==> config.mk <==
export PLATFORM = asap7
export DESIGN_NAME = baud_gen
export DESIGN_NICKNAME = d
export VERILOG_FILES = /design/src/rtl/baud_gen_pkg.sv /design/src/rtl/baud_div_core.sv /design/src/rtl/baud_gen.sv
export SDC_FILE = /design/constraint.sdc
export NUM_CORES = 1
export LEC_CHECK = 0
export ABC_AREA = 1
export BUFFER_PORTS_ARGS = -buffer_cell BUFx2_ASAP7_75t_R
export CAP_MARGIN = 20
export CORE_MARGIN = 1
export CORE_UTILIZATION = 40
export CORNER = BC
export CTS_CLUSTER_SIZE = 30
export DETAILED_ROUTE_END_ITERATION = 7
export PLACE_DENSITY = 0.62
export SLEW_MARGIN = 15
export SYNTH_ARGS = -nofsm -noshare
export SYNTH_HDL_FRONTEND = slang
export SYNTH_SLANG_ARGS = --single-unit
export TNS_END_PERCENT = 5
==> constraint.sdc <==
# times in ps, capacitances in fF
create_clock -name clk -period 270 [get_ports clk]
set_clock_uncertainty 5 [all_clocks]
set_input_delay 0 -clock clk [delete_from_list [all_inputs] [get_ports clk]]
set_output_delay 0 -clock clk [all_outputs]
set_load 1 [all_outputs]
==> src/rtl/baud_gen_pkg.sv <==
// Shared defaults and the 12 MHz divisor preset table for the baud-rate generator.
package baud_gen_pkg;

  localparam int OVS_DEF    = 16;
  localparam int DIV_MIN    = 2;
  localparam int DIV_W_DEF  = 16;
  localparam int FRAC_W_DEF = 4;

  // 12 MHz system clock, 16x oversampling: integer / sixteenths of a cycle
  localparam int PRESET_9600_INT    = 78;
  localparam int PRESET_9600_FRAC   = 2;
  localparam int PRESET_19200_INT   = 39;
  localparam int PRESET_19200_FRAC  = 1;
  localparam int PRESET_38400_INT   = 19;
  localparam int PRESET_38400_FRAC  = 9;
  localparam int PRESET_57600_INT   = 13;
  localparam int PRESET_57600_FRAC  = 0;
  localparam int PRESET_115200_INT  = 6;
  localparam int PRESET_115200_FRAC = 8;

  typedef enum logic [2:0] {
    BAUD_9600,
    BAUD_19200,
    BAUD_38400,
    BAUD_57600,
    BAUD_115200
  } baud_sel_e;

  typedef struct packed {
    logic [15:0] div_int;
    logic [3:0]  div_frac;
  } baud_preset_t;

  function automatic baud_preset_t preset_12m(input baud_sel_e sel);
    baud_preset_t p;
    p = '0;
    case (sel)
      BAUD_9600:   p = '{div_int: 16'(PRESET_9600_INT),   div_frac: 4'(PRESET_9600_FRAC)};
      BAUD_19200:  p = '{div_int: 16'(PRESET_19200_INT),  div_frac: 4'(PRESET_19200_FRAC)};
      BAUD_38400:  p = '{div_int: 16'(PRESET_38400_INT),  div_frac: 4'(PRESET_38400_FRAC)};
      BAUD_57600:  p = '{div_int: 16'(PRESET_57600_INT),  div_frac: 4'(PRESET_57600_FRAC)};
      BAUD_115200: p = '{div_int: 16'(PRESET_115200_INT), div_frac: 4'(PRESET_115200_FRAC)};
      default:     p = '{div_int: 16'(PRESET_9600_INT),   div_frac: 4'(PRESET_9600_FRAC)};
    endcase
    return p;
  endfunction

endpackage

==> src/rtl/baud_div_core.sv <==
// Period counter with optional fractional accumulator (BAUD_GEN_FRAC_EN).
// wrap is high for the enabled cycle that ends a period.
module baud_div_core
  import baud_gen_pkg::*;
#(
  parameter int DIV_W  = DIV_W_DEF,
  parameter int FRAC_W = FRAC_W_DEF
) (
  input  logic              clk,
  input  logic              rst_n,
  input  logic              en,
  input  logic              clr,
  input  logic [DIV_W-1:0]  act_int,
  input  logic [FRAC_W-1:0] act_frac,
  output logic              wrap
);

  logic [DIV_W-1:0] cnt;
  logic [DIV_W-1:0] last;

`ifdef BAUD_GEN_FRAC_EN
  logic [FRAC_W-1:0] acc;
  logic              carry;
  logic [FRAC_W:0]   sum;

  // A carry out of the previous period stretches this one by one cycle.
  assign last = act_int - DIV_W'(1) + DIV_W'(carry);
  assign sum  = {1'b0, acc} + {1'b0, act_frac};

  always_ff @(posedge clk or negedge rst_n) begin
    if (!rst_n) begin
      acc   <= '0;
      carry <= 1'b0;
    end else if (clr) begin
      acc   <= '0;
      carry <= 1'b0;
    end else if (wrap) begin
      acc   <= sum[FRAC_W-1:0];
      carry <= sum[FRAC_W];
    end
  end
`else
  logic unused_frac;
  assign unused_frac = ^act_frac;
  assign last        = act_int - DIV_W'(1);
`endif

  assign wrap = en && !clr && (cnt == last);

  always_ff @(posedge clk or negedge rst_n) begin
    if (!rst_n) begin
      cnt <= '0;
    end else if (clr) begin
      cnt <= '0;
    end else if (en) begin
      if (cnt == last) cnt <= '0;
      else             cnt <= cnt + DIV_W'(1);
    end
  end

endmodule

==> src/rtl/baud_gen.sv <==
// Fractional baud-rate generator: divisor shadowing plus oversample/mid/bit ticks.
// Fractional divisor support is compiled in only with BAUD_GEN_FRAC_EN defined.
module baud_gen
  import baud_gen_pkg::*;
#(
  parameter int DIV_W    = DIV_W_DEF,
  parameter int FRAC_W   = FRAC_W_DEF,
  parameter int OVS      = OVS_DEF,
  parameter int DIV_RST  = PRESET_9600_INT,
  parameter int FRAC_RST = PRESET_9600_FRAC
) (
  input  logic              clk,
  input  logic              rst_n,
  input  logic              en,
  input  logic              sync,
  input  logic [DIV_W-1:0]  div_int,
  input  logic [FRAC_W-1:0] div_frac,
  input  logic              div_load,
  output logic              tick_ovs,
  output logic              tick_mid,
  output logic              tick_bit,
  output logic              cfg_err
);

  localparam int OVS_W = $clog2(OVS);

  logic [DIV_W-1:0]  act_int;
  logic [DIV_W-1:0]  pend_int;
  logic [FRAC_W-1:0] act_frac;
  logic              pend_vld;
  logic              load_ok;
  logic              load_bad;
  logic              apply_now;
  logic              clr;
  logic              wrap;
  logic [OVS_W-1:0]  ovs_cnt;

  // div_load is a single-cycle pulse; no handshake. A valid load applies at
  // once when sync coincides or the counter is idle, else at the next period end.
  assign load_ok   = div_load && (div_int >= DIV_W'(DIV_MIN));
  assign load_bad  = div_load && !load_ok;
  assign apply_now = load_ok && (sync || !en);
  assign clr       = sync || apply_now;

  always_ff @(posedge clk or negedge rst_n) begin
    if (!rst_n) begin
      act_int  <= DIV_W'(DIV_RST);
      pend_int <= '0;
      pend_vld <= 1'b0;
    end else if (apply_now || (load_ok && wrap)) begin
      act_int  <= div_int;
      pend_vld <= 1'b0;
    end else if (load_ok) begin
      pend_int <= div_int;
      pend_vld <= 1'b1;
    end else if (wrap && pend_vld) begin
      act_int  <= pend_int;
      pend_vld <= 1'b0;
    end
  end

`ifdef BAUD_GEN_FRAC_EN
  logic [FRAC_W-1:0] pend_frac;

  always_ff @(posedge clk or negedge rst_n) begin
    if (!rst_n) begin
      act_frac  <= FRAC_W'(FRAC_RST);
      pend_frac <= '0;
    end else if (apply_now || (load_ok && wrap)) begin
      act_frac  <= div_frac;
    end else if (load_ok) begin
      pend_frac <= div_frac;
    end else if (wrap && pend_vld) begin
      act_frac  <= pend_frac;
    end
  end
`else
  localparam int unused_frac_rst = FRAC_RST;
  logic unused_div_frac;
  assign unused_div_frac = ^div_frac;
  assign act_frac        = '0;
`endif

  baud_div_core #(
    .DIV_W  (DIV_W),
    .FRAC_W (FRAC_W)
  ) u_core (
    .clk      (clk),
    .rst_n    (rst_n),
    .en       (en),
    .clr      (clr),
    .act_int  (act_int),
    .act_frac (act_frac),
    .wrap     (wrap)
  );

  // Mid/bit ticks are decoded from the count before increment so they line up with tick_ovs.
  always_ff @(posedge clk or negedge rst_n) begin
    if (!rst_n) begin
      tick_ovs <= 1'b0;
      tick_mid <= 1'b0;
      tick_bit <= 1'b0;
      cfg_err  <= 1'b0;
      ovs_cnt  <= '0;
    end else begin
      tick_ovs <= wrap;
      tick_mid <= wrap && (ovs_cnt == OVS_W'(OVS/2 - 1));
      tick_bit <= wrap && (ovs_cnt == OVS_W'(OVS - 1));
      cfg_err  <= load_bad;
      if (clr)       ovs_cnt <= '0;
      else if (wrap) ovs_cnt <= ovs_cnt + OVS_W'(1);
    end
  end

endmodule

**Word-level counts from Yosys, hierarchy flattened**

Cells that the tools add are included.

- Register bits after elaboration: 57
- Output and inout port bits: 4

- Add/subtract/negate cells: 3
- Magnitude comparators: 1
- Equal/unequal tests: 4
- Muxes and demuxes: 11
- Bitwise gates (word level): 1
- Reduce and logical (&&, ||, !) cells: 21

Operator list:

| operator | count |
|---|---|
| 2-to-1 mux 16 bit | 6 |
| adder 16 x 1 -> 16 bit, second input constant | 1 |
| equality test 16 bit | 1 |
| >= comparator 16 x 2 -> 1 bit, second input constant | 1 |
| subtractor 16 x 1 -> 16 bit, second input constant | 1 |
| logical AND 1 bit | 9 |
| 2-to-1 mux 4 bit | 2 |
| nonzero test 2 bit | 3 |
| adder 4 x 1 -> 4 bit, second input constant | 1 |
| equality test 4 x 3 -> 1 bit, second input constant | 1 |
| equality test 4 bit, second input constant | 1 |
| AND reduction 2 bit | 2 |
| logical NOT 1 bit | 3 |
| logical OR 1 bit | 3 |
| 2-to-1 mux 1 bit | 3 |
| nonzero test 3 bit | 1 |
| inequality test 2 x 1 -> 1 bit, second input constant | 1 |
| NOT 1 bit | 1 |

**Longest topological paths before layout**

Gate-level depths: netlist of the first run.

- Depth in word-level cells: 11
- Depth in mapped cells: 16
- Gate-level depth less buffers: 15

**By module**

A second synthesis of the first run with hierarchy kept.

- Cell total of the unflattened synthesis: 498
- Area, all modules: 64.225 um^2

By module, submodules not included:

| module | instances | cells an instance | area each (um^2) | seq. area each (um^2) |
|---|---|---|---|---|
| baud_gen | 1 | 282 | 38.287 | 15.542 |
| baud_div_core | 1 | 216 | 25.938 | 6.065 |

**Least setup slack after synthesis of the first run**

Ideal clock, no wire load.

- Path type: reg2reg
- Start point: register act_int[1]
- End point: register act_int[11]
- Arrival: 288.7 ps
- Data required time: 249.9 ps
- Setup slack: -38.8 ps
- Stages on the path, launching flop included: 15
- Cell sequence: DFFASRHQNx1 NAND2x2 NOR2x2 NAND2x2 NOR3x1 NOR2x1 INVx1 AOI21x1 NAND2x1 NOR2x1 AOI21x1 AOI21x1 BUFx3 NOR2x1 AOI21x1

- Longest elaborated chain between the ends: 7
- Elaborated cells on any way between the ends: 10

RTL lines:

| element | RTL line | text |
|---|---|---|
| start: declaration | baud_gen.sv:27 | `logic [DIV_W-1:0] act_int;` |
| start signal: assignment | baud_gen.sv:47 | `act_int <= DIV_W'(DIV_RST);` |
| start signal: assignment | baud_gen.sv:51 | `act_int <= div_int;` |
| start signal: assignment | baud_gen.sv:57 | `act_int <= pend_int;` |
| subtractor 16 x 1 -> 16 bit * | baud_div_core.sv:45 | `assign last = act_int - DIV_W'(1);` |
| equality test 16 bit * | baud_div_core.sv:48 | `assign wrap = en && !clr && (cnt == last);` |
| logical AND 1 bit * | baud_div_core.sv:48 |  |
| logical AND 1 bit | baud_gen.sv:50 | `end else if (apply_now \|\| (load_ok && wrap)) begin` |
| logical OR 1 bit | baud_gen.sv:50 |  |
| inequality test 2 x 1 -> 1 bit (no source line) or nonzero test 2 bit (tied branches) | n/a |  |
| AND reduction 2 bit (no source line) | n/a |  |

Mark *: on every way between the ends. The rest lies on a longest branch, timed or not.
A chain may end at the register's enable or synchronous reset.

**Worst setup path after layout of the first run**

- Start point: register act_int[1]
- End point: register pend_int[9]

- Longest elaborated chain between the ends: 7

RTL lines:

| element | RTL line | text |
|---|---|---|
| subtractor 16 x 1 -> 16 bit | baud_div_core.sv:45 |  |
| equality test 16 bit | baud_div_core.sv:48 |  |
| logical AND 1 bit | baud_div_core.sv:48 |  |
| logical AND 1 bit | baud_gen.sv:50 |  |
| logical OR 1 bit | baud_gen.sv:50 |  |
| NOT 1 bit (no source line) | n/a |  |
| AND reduction 2 bit (no source line) | n/a |  |
| end signal: assignment | baud_gen.sv:54 | `pend_int <= div_int;` |
| end: declaration | baud_gen.sv:28 | `logic [DIV_W-1:0] pend_int;` |

No other way between the ends.

==> impl_metrics.py, run 1 <==
metrics = {
    "status": {
        "outcome": "complete, but fails checks",
        "violations": "negative setup slack",
    },
    "route": {
        "viasPerCell": 5.72,
        "drc": 0,
        "wl_per_cell_um": 1.53,
        "postRouteAntennaNets": 0,
        "vias": 4434,
        "first_iter_violations": 49,
        "drt-pass1-iter-count": 4,
        "totalWireLength_um": 1190,
    },
    "sta": {
        "fmax_ghz": 3.39,
        "relSlewSlack": 0.667,
        "hold_ws_ps": 2.33,
        "rsz0062_at_grt": "yes",
        "worst_slack_ps": -25.4,
        "worstMarginPinSlew_ps": 107,
        "hold_viol_final": 0,
        "min_period_over_period": 1.09,
        "period_needed_ps": 295,
        "setup_viol": 51,
        "drv_slew": 0,
    },
    "power_and_ir_drop": {
        "power_frac_clock": 0.300,
        "seq_power_share": 0.317,
        "swShare": 0.364,
        "powerDensity_nw_per_um2": 11900,
        "vdd_ir_drop_max_mv": 2.80,
        "p_int_uw": 601,
        "pwr-share-comb": 0.383,
        "switchingPower_uw": 344,
        "power_uw": 945,
        "p_leak_nw": 42.0,
    },
    "yosys": {
        "syn_area_per_cell_um2": 0.130,
        "syn-cell-area_um2": 59.5,
        "yosys_warnings": 1,
        "async_reset_ff_frac": 1.00,
        "synthTopCellsByCount": "INVx1, NOR2x1, NAND2x1, DFFASRHQNx1, OAI21x1",
        "ys_types": 31,
        "synth_top_area_cell": "DFFASRHQNx1",
        "synth-seq-area-share": 0.363,
        "ys.flop_type": "DFFASRHQNx1",
        "syn_inst": 459,
        "synth_top_area_share": 0.363,
        "ys_ff_latch": 57,
        "synth_top_cells_by_area": "DFFASRHQNx1, NOR2x1, NAND2x1, OAI21x1, INVx1",
        "synth.most_common_cell": "INVx1",
    },
    "die": {
        "rows": 44,
        "start_util": 0.413,
        "fp.dieArea_um2": 202,
        "dieHeight_um": 14.2,
        "core_um2": 144,
        "ios": 29,
        "die_w_um": 14.2,
    },
    "setup_path": {
        "cp_num_cells": 14,
        "cp_top_family": "simple AND/OR/NAND/NOR gates",
        "start_kind": "flop",
        "r2r_setup_slack_ps": -25,
        "endpoint": "pend_int[9]$_DFFE_PN0P_",
        "path_common_cell": "NOR2x1",
        "endpoint_kind": "flop",
        "path_max_fanout": 19,
        "cp_cell_sequence": "NAND2x2 -> BUFx3 -> XOR2x2 -> XOR2x2 -> NAND2x1 -> NOR2x1 -> NAND2x1 -> NOR2x1 -> NAND2x1 -> OAI21x1 -> NOR2x1 -> BUFx6f -> NOR2x1 -> AO21x1",
        "cp.required_ps": 298,
        "rr_worst_depth": 14,
        "rr_startpoint": "act_int[1]$_DFFE_PN1P_",
        "crit_start": "act_int[1]$_DFFE_PN1P_",
        "timing.rr.end": "pend_int[9]$_DFFE_PN0P_",
        "arrival_ps": 323,
        "slowest_delay_ps": 50,
        "critPathKind": "flop to flop",
        "path_buf_inv": 2,
        "crit_slowest_cell": "DFFASRHQNx1",
    },
    "clock_network": {
        "cts_htree_levels": 3,
        "cts.clk_slew.worst_paths_ps": 16,
        "clk_path_buf_depth": 2,
        "numClockSinks": 57,
        "ctsRootBufferMaster": "BUFx4",
        "clk_latency_ps": 46,
        "cts_buffers": 9,
        "cts_tree": "done",
    },
    "placement": {
        "dpl.hpwl_um": 893,
        "gp_congestion": 0.527,
        "postPlaceCellArea_um2": 71.2,
        "numPortBuffers": 24,
        "pre_cts_slack_ps": -26.6,
    },
    "final_layout": {
        "finalNetCount": 707,
        "diodes": 0,
        "syn_to_final_growth_pct": 33.3,
        "finalInstanceArea_um2": 79.4,
        "drive_gt1_frac": 0.341,
    },
    "global_route": {
        "grtUsageTotal": 0.0792,
        "grt.overflow.total": 0,
        "grt_max_degree": 30,
        "grt_pass1_vias": 4369,
        "grt_pass1_wl_um": 2000,
    },
    "job": {
        "drv_cap": 0,
    },
    "min_path": {
        "min_path_type": "primary input to flop",
    },
}
-- cells in the final DEF (no fill, tap or decap), types with 4 or more instances in the layout --
cell type / netlist / final
INVx1: 79 / 79
NAND2x1: 60 / 60
TIEHIx1: 1 / 57
BUFx6f: 2 / 11
BUFx2: 4 / 102
NOR2x1: 69 / 68
NAND2x2: 4 / 4
XOR2x2: 21 / 21
NOR3x1: 6 / 5
BUFx4: 0 / 9
XNOR2x2: 5 / 5
DFFASRHQNx1: 57 / 57
AOI211x1: 4 / 4
AND2x2: 6 / 6
AND3x1: 17 / 17
NOR2x2: 4 / 5
BUFx3: 3 / 53
AO21x1: 26 / 26
NAND3x1: 12 / 11
OAI21x1: 33 / 33
AOI21x1: 26 / 26
-- what timing repair did --
item                       CTS  global route
gates resized for setup      6             1
hold buffers                77             0
setup buffers                2             0
setup endpoints to repair   54            55
gates cloned                 1             0
pin swaps                   15            15
hold endpoints to repair    82             0
-- layout make-up --
cell class,count,area (um2)
Tie cell,57,2.49
Clock inverter,3,0.248
Sequential cell,57,21.6
Inverter,82,3.67
Tap cell,88,2.57
Fill cell,741,65.0
Timing Repair Buffer,166,13.7
Clock buffer,13,1.63
Multi-Input combinational cell,309,33.4
-- layer usage --
metal	vias up	wire (um)	global-route usage
M7	-	0	0
M6	0	0	0
M5	0	22	0.0238
M4	17	81	0.0184
M3	155	596	0.164
M2	2439	487	0.179
M1	1823	-	-
-- worst register-to-register path: stages, from the launching register on --
cell         delay [ps]
DFFASRHQNx1          50
NAND2x2              20
BUFx3                17
XOR2x2               23
XOR2x2               25
NAND2x1               7
NOR2x1               11
NAND2x1               8
NOR2x1                8
NAND2x1              11
OAI21x1              23
NOR2x1               20
BUFx6f               22
NOR2x1               16
AO21x1               13
-- power by group through the flow --
stage | registers, mW | clock network, mW | logic, mW
2_1_floorplan | 0.308 | 0 | 0.241
3_3_place_gp | 0.305 | 0 | 0.331
3_5_place_dp | 0.306 | 0 | 0.333
4_1_cts | 0.300 | 0.288 | 0.362
5_1_grt | 0.302 | 0.297 | 0.380
6_report | 0.299 | 0.284 | 0.362
-- worst min path at each step --
stage               start                      end  slack, ps  cells after the start
6_report             sync   ovs_cnt[0]$_DFFE_PN0P_          2                      6
5_1_grt        div_int[1]  pend_int[1]$_DFFE_PN0P_        0.3                      5
4_1_cts              sync   ovs_cnt[0]$_DFFE_PN0P_        0.7                      6
3_5_place_dp     div_load        cfg_err$_DFF_PN0_          9                      2
3_3_place_gp     div_load        cfg_err$_DFF_PN0_          9                      2
2_1_floorplan       rst_n   act_int[1]$_DFFE_PN1P_        -31                      0
-- cells by family (layout without fill, tap and decap cells) --
group / after synthesis / after routing / share of synthesized area
and+or+nand+nor: 189 / 189 / 0.310
AOI/OAI and AO/OA: 94 / 94 / 0.176
buffers and inverters: 92 / 264 / 0.0803
DFF: 57 / 57 / 0.363
xor gates and xnor gates: 26 / 26 / 0.0700
other: 1 / 57 / 0.000735
-- stage by stage --
step                      setup TNS [ps]  instances   util
after global routing               -1462        775  0.550
after global placement              -740        679  0.493
final                               -902        775  0.550
after CTS                           -877        775  0.549
after detailed placement            -954        679  0.493
after floorplan                    -1227        515      -
-- registers in the layout (all words and copies together) (netlist names) --
| signal | flops |
|---|---|
| cfg_err | 1 |
| act_int | 16 |
| ovs_cnt | 4 |
| pend_int | 16 |
| tick_bit | 1 |
| pend_vld | 1 |
| u_core.cnt | 16 |
| tick_ovs | 1 |
| tick_mid | 1 |
Note: power is estimated with default switching activity, not from simulation.
==> inputs of run 2 (changes only) <==
--- a/config.mk
+++ b/config.mk
@@ -14,6 +14,7 @@
 export CTS_CLUSTER_SIZE = 30
 export DETAILED_ROUTE_END_ITERATION = 7
 export PLACE_DENSITY = 0.62
+export REMOVE_ABC_BUFFERS = 1
 export SLEW_MARGIN = 15
 export SYNTH_ARGS = -nofsm -noshare
 export SYNTH_HDL_FRONTEND = slang
==> run 2 against run 1 <==
Against the previous run: the flow still finishes with violations (negative setup slack); flip-flop and latch count is the same; largest power group unchanged; first-iteration DRC count fell by 33%; utilization is 0.57 points higher; cell count up 0.65%; setup slack got worse by 0.12 ps; cell area increased by 1.0%; die area did not move; sequential share of layout area is 0.28 points lower.
==> impl_metrics.py, run 2 (synthesis results as in run 1) <==
metrics = {
    "status": {
        "outcome": "complete, but fails checks",
        "violations": "negative setup slack",
    },
    "setup_path": {
        "r2r_setup_slack_ps": -26,
        "slowest_delay_ps": 50,
        "endpoint_kind": "flop",
        "arrival_ps": 323,
        "cp_cell_sequence": "NAND2x2 -> BUFx3 -> XOR2x2 -> XOR2x2 -> NAND2x1 -> NOR2x1 -> NAND2x1 -> NOR2x1 -> NAND2x1 -> OAI21x1 -> NOR2x1 -> BUFx6f -> NOR2x1 -> AO21x1",
        "path_common_cell": "NOR2x1",
        "cp.required_ps": 297,
        "cp_top_family": "simple AND/OR/NAND/NOR gates",
        "start_kind": "flop",
        "path_max_fanout": 16,
        "path_buf_inv": 2,
        "critPathKind": "flop to flop",
        "crit_slowest_cell": "DFFASRHQNx1",
    },
    "final_layout": {
        "drive_gt1_frac": 0.350,
        "final_common_cell": "BUFx2",
        "finalInstanceArea_um2": 80.2,
        "diodes": 0,
        "multi_input_area_um2": 33.6,
        "final_core_util": 0.556,
        "top_regs": "act_int (16), pend_int (16), u_core.cnt (16)",
        "finalNetCount": 713,
        "seqCellArea_um2": 21.6,
        "nFillCells": 775,
        "layout_common_cells": "BUFx2, INVx1, NOR2x1, NAND2x1",
        "syn_to_final_growth_pct": 34.7,
    },
    "route": {
        "drt-pass1-iter-count": 2,
        "first_iter_violations": 33,
        "drc": 0,
        "viasPerCell": 5.56,
        "postRouteAntennaNets": 0,
        "vias": 4339,
        "wl_per_cell_um": 1.42,
        "totalWireLength_um": 1110,
    },
    "sta": {
        "min_period_over_period": 1.09,
        "worst_slack_ps": -25.5,
        "relSlewSlack": 0.611,
        "period_needed_ps": 296,
        "worstMarginPinSlew_ps": 124,
        "fmax_ghz": 3.38,
        "timing.setup.tns_ps": -956,
        "drv_slew": 0,
        "hold_ws_ps": 3.29,
        "setup_viol": 52,
        "hold_viol_final": 0,
        "rsz0062_at_grt": "yes",
    },
    "placement": {
        "gp_congestion": 0.576,
        "postPlaceCellArea_um2": 71.6,
        "dpl.hpwl_um": 864,
        "pre_cts_slack_ps": -21.3,
        "numPortBuffers": 24,
    },
    "die": {
        "rows": 44,
        "fp.dieArea_um2": 202,
        "dieHeight_um": 14.2,
        "core_um2": 144,
        "ios": 29,
        "start_util": 0.413,
        "die_w_um": 14.2,
    },
    "global_route": {
        "grt_max_degree": 32,
        "grtUsageTotal": 0.0735,
        "grt_pass1_wl_um": 1870,
        "grt.overflow.total": 0,
        "grt_pass1_vias": 4203,
    },
    "min_path": {
        "min_path_type": "primary input to flop",
    },
    "clock_network": {
        "ctsRootBufferMaster": "BUFx4",
        "clk_latency_ps": 46,
        "cts.clk_slew.worst_paths_ps": 15,
        "clk_path_buf_depth": 2,
        "cts_tree": "done",
        "cts_buffers": 9,
        "cts_htree_levels": 3,
        "numClockSinks": 57,
    },
    "job": {
        "drv_cap": 0,
    },
    "power_and_ir_drop": {
        "vdd_ir_drop_max_mv": 3.05,
        "powerDensity_nw_per_um2": 11800,
        "p_leak_nw": 42.8,
    },
}
-- run 2: changes by cell type in the layout (fill, tap and decap cells not counted), sizes merged --
cell  delta
INV      -2
BUF      +7
-- run 2: stage by stage --
stage	power (mW)	std cells
2_1_floorplan	0.544	505
3_3_place_gp	0.637	683
3_5_place_dp	0.639	683
4_1_cts	0.946	779
5_1_grt	0.979	780
6_report	0.946	780
-- run 2: worst paths after layout --
check	startpoint	endpoint	cells past startpoint
hold / removal	en	u_core.cnt[12]$_DFFE_PN0P_	4
max in group asynchronous	rst_n	act_int[1]$_DFFE_PN1P_	6
min in group asynchronous	rst_n	act_int[2]$_DFFE_PN1P_	6
setup / recovery	act_int[0]$_DFFE_PN0P_	pend_int[15]$_DFFE_PN0P_	14
setup reg to reg	act_int[0]$_DFFE_PN0P_	pend_int[15]$_DFFE_PN0P_	14
hold reg to reg	ovs_cnt[1]$_DFFE_PN0P_	ovs_cnt[1]$_DFFE_PN0P_	1
-- run 2: final cells by class --
type                            count  area share
Sequential cell                    57       0.269
Multi-Input combinational cell    309       0.419
Timing Repair Buffer              172       0.179
Inverter                           82      0.0458
Clock buffer                       14      0.0220
Tap cell                           88      0.0320
Tie cell                           57      0.0311
Clock inverter                      1    0.000909
-- run 2: report_power, final --
| group | switching (mW) | internal, mW | leakage [nW] |
|---|---|---|---|
| registers | 0.0287 | 0.271 | 6.27 |
| logic | 0.190 | 0.177 | 35.0 |
| clock network | 0.115 | 0.165 | 1.51 |
-- run 2: what timing repair did --
item                       in CTS  in global routing
setup endpoints to repair      53                 56
hold buffers                   78                  0
pin swaps                      16                  6
hold endpoints to repair       83                  0
setup buffers                   3                  1
resized for setup               3                  5
-- run 2: metal layers --
metal	track usage	routed length [um]	vias to the layer above
M1	-	-	1833
M2	0.163	455	2347
M3	0.152	561	140
M4	0.0190	64	19
M5	0.0241	27	0
M6	0	0	0
M7	0	0	-
-- run 2: worst min-delay path, cell delays in order --
cell,delay (ps)
BUFx2,10
BUFx2,15
OR2x2,25
AOI211x1,15
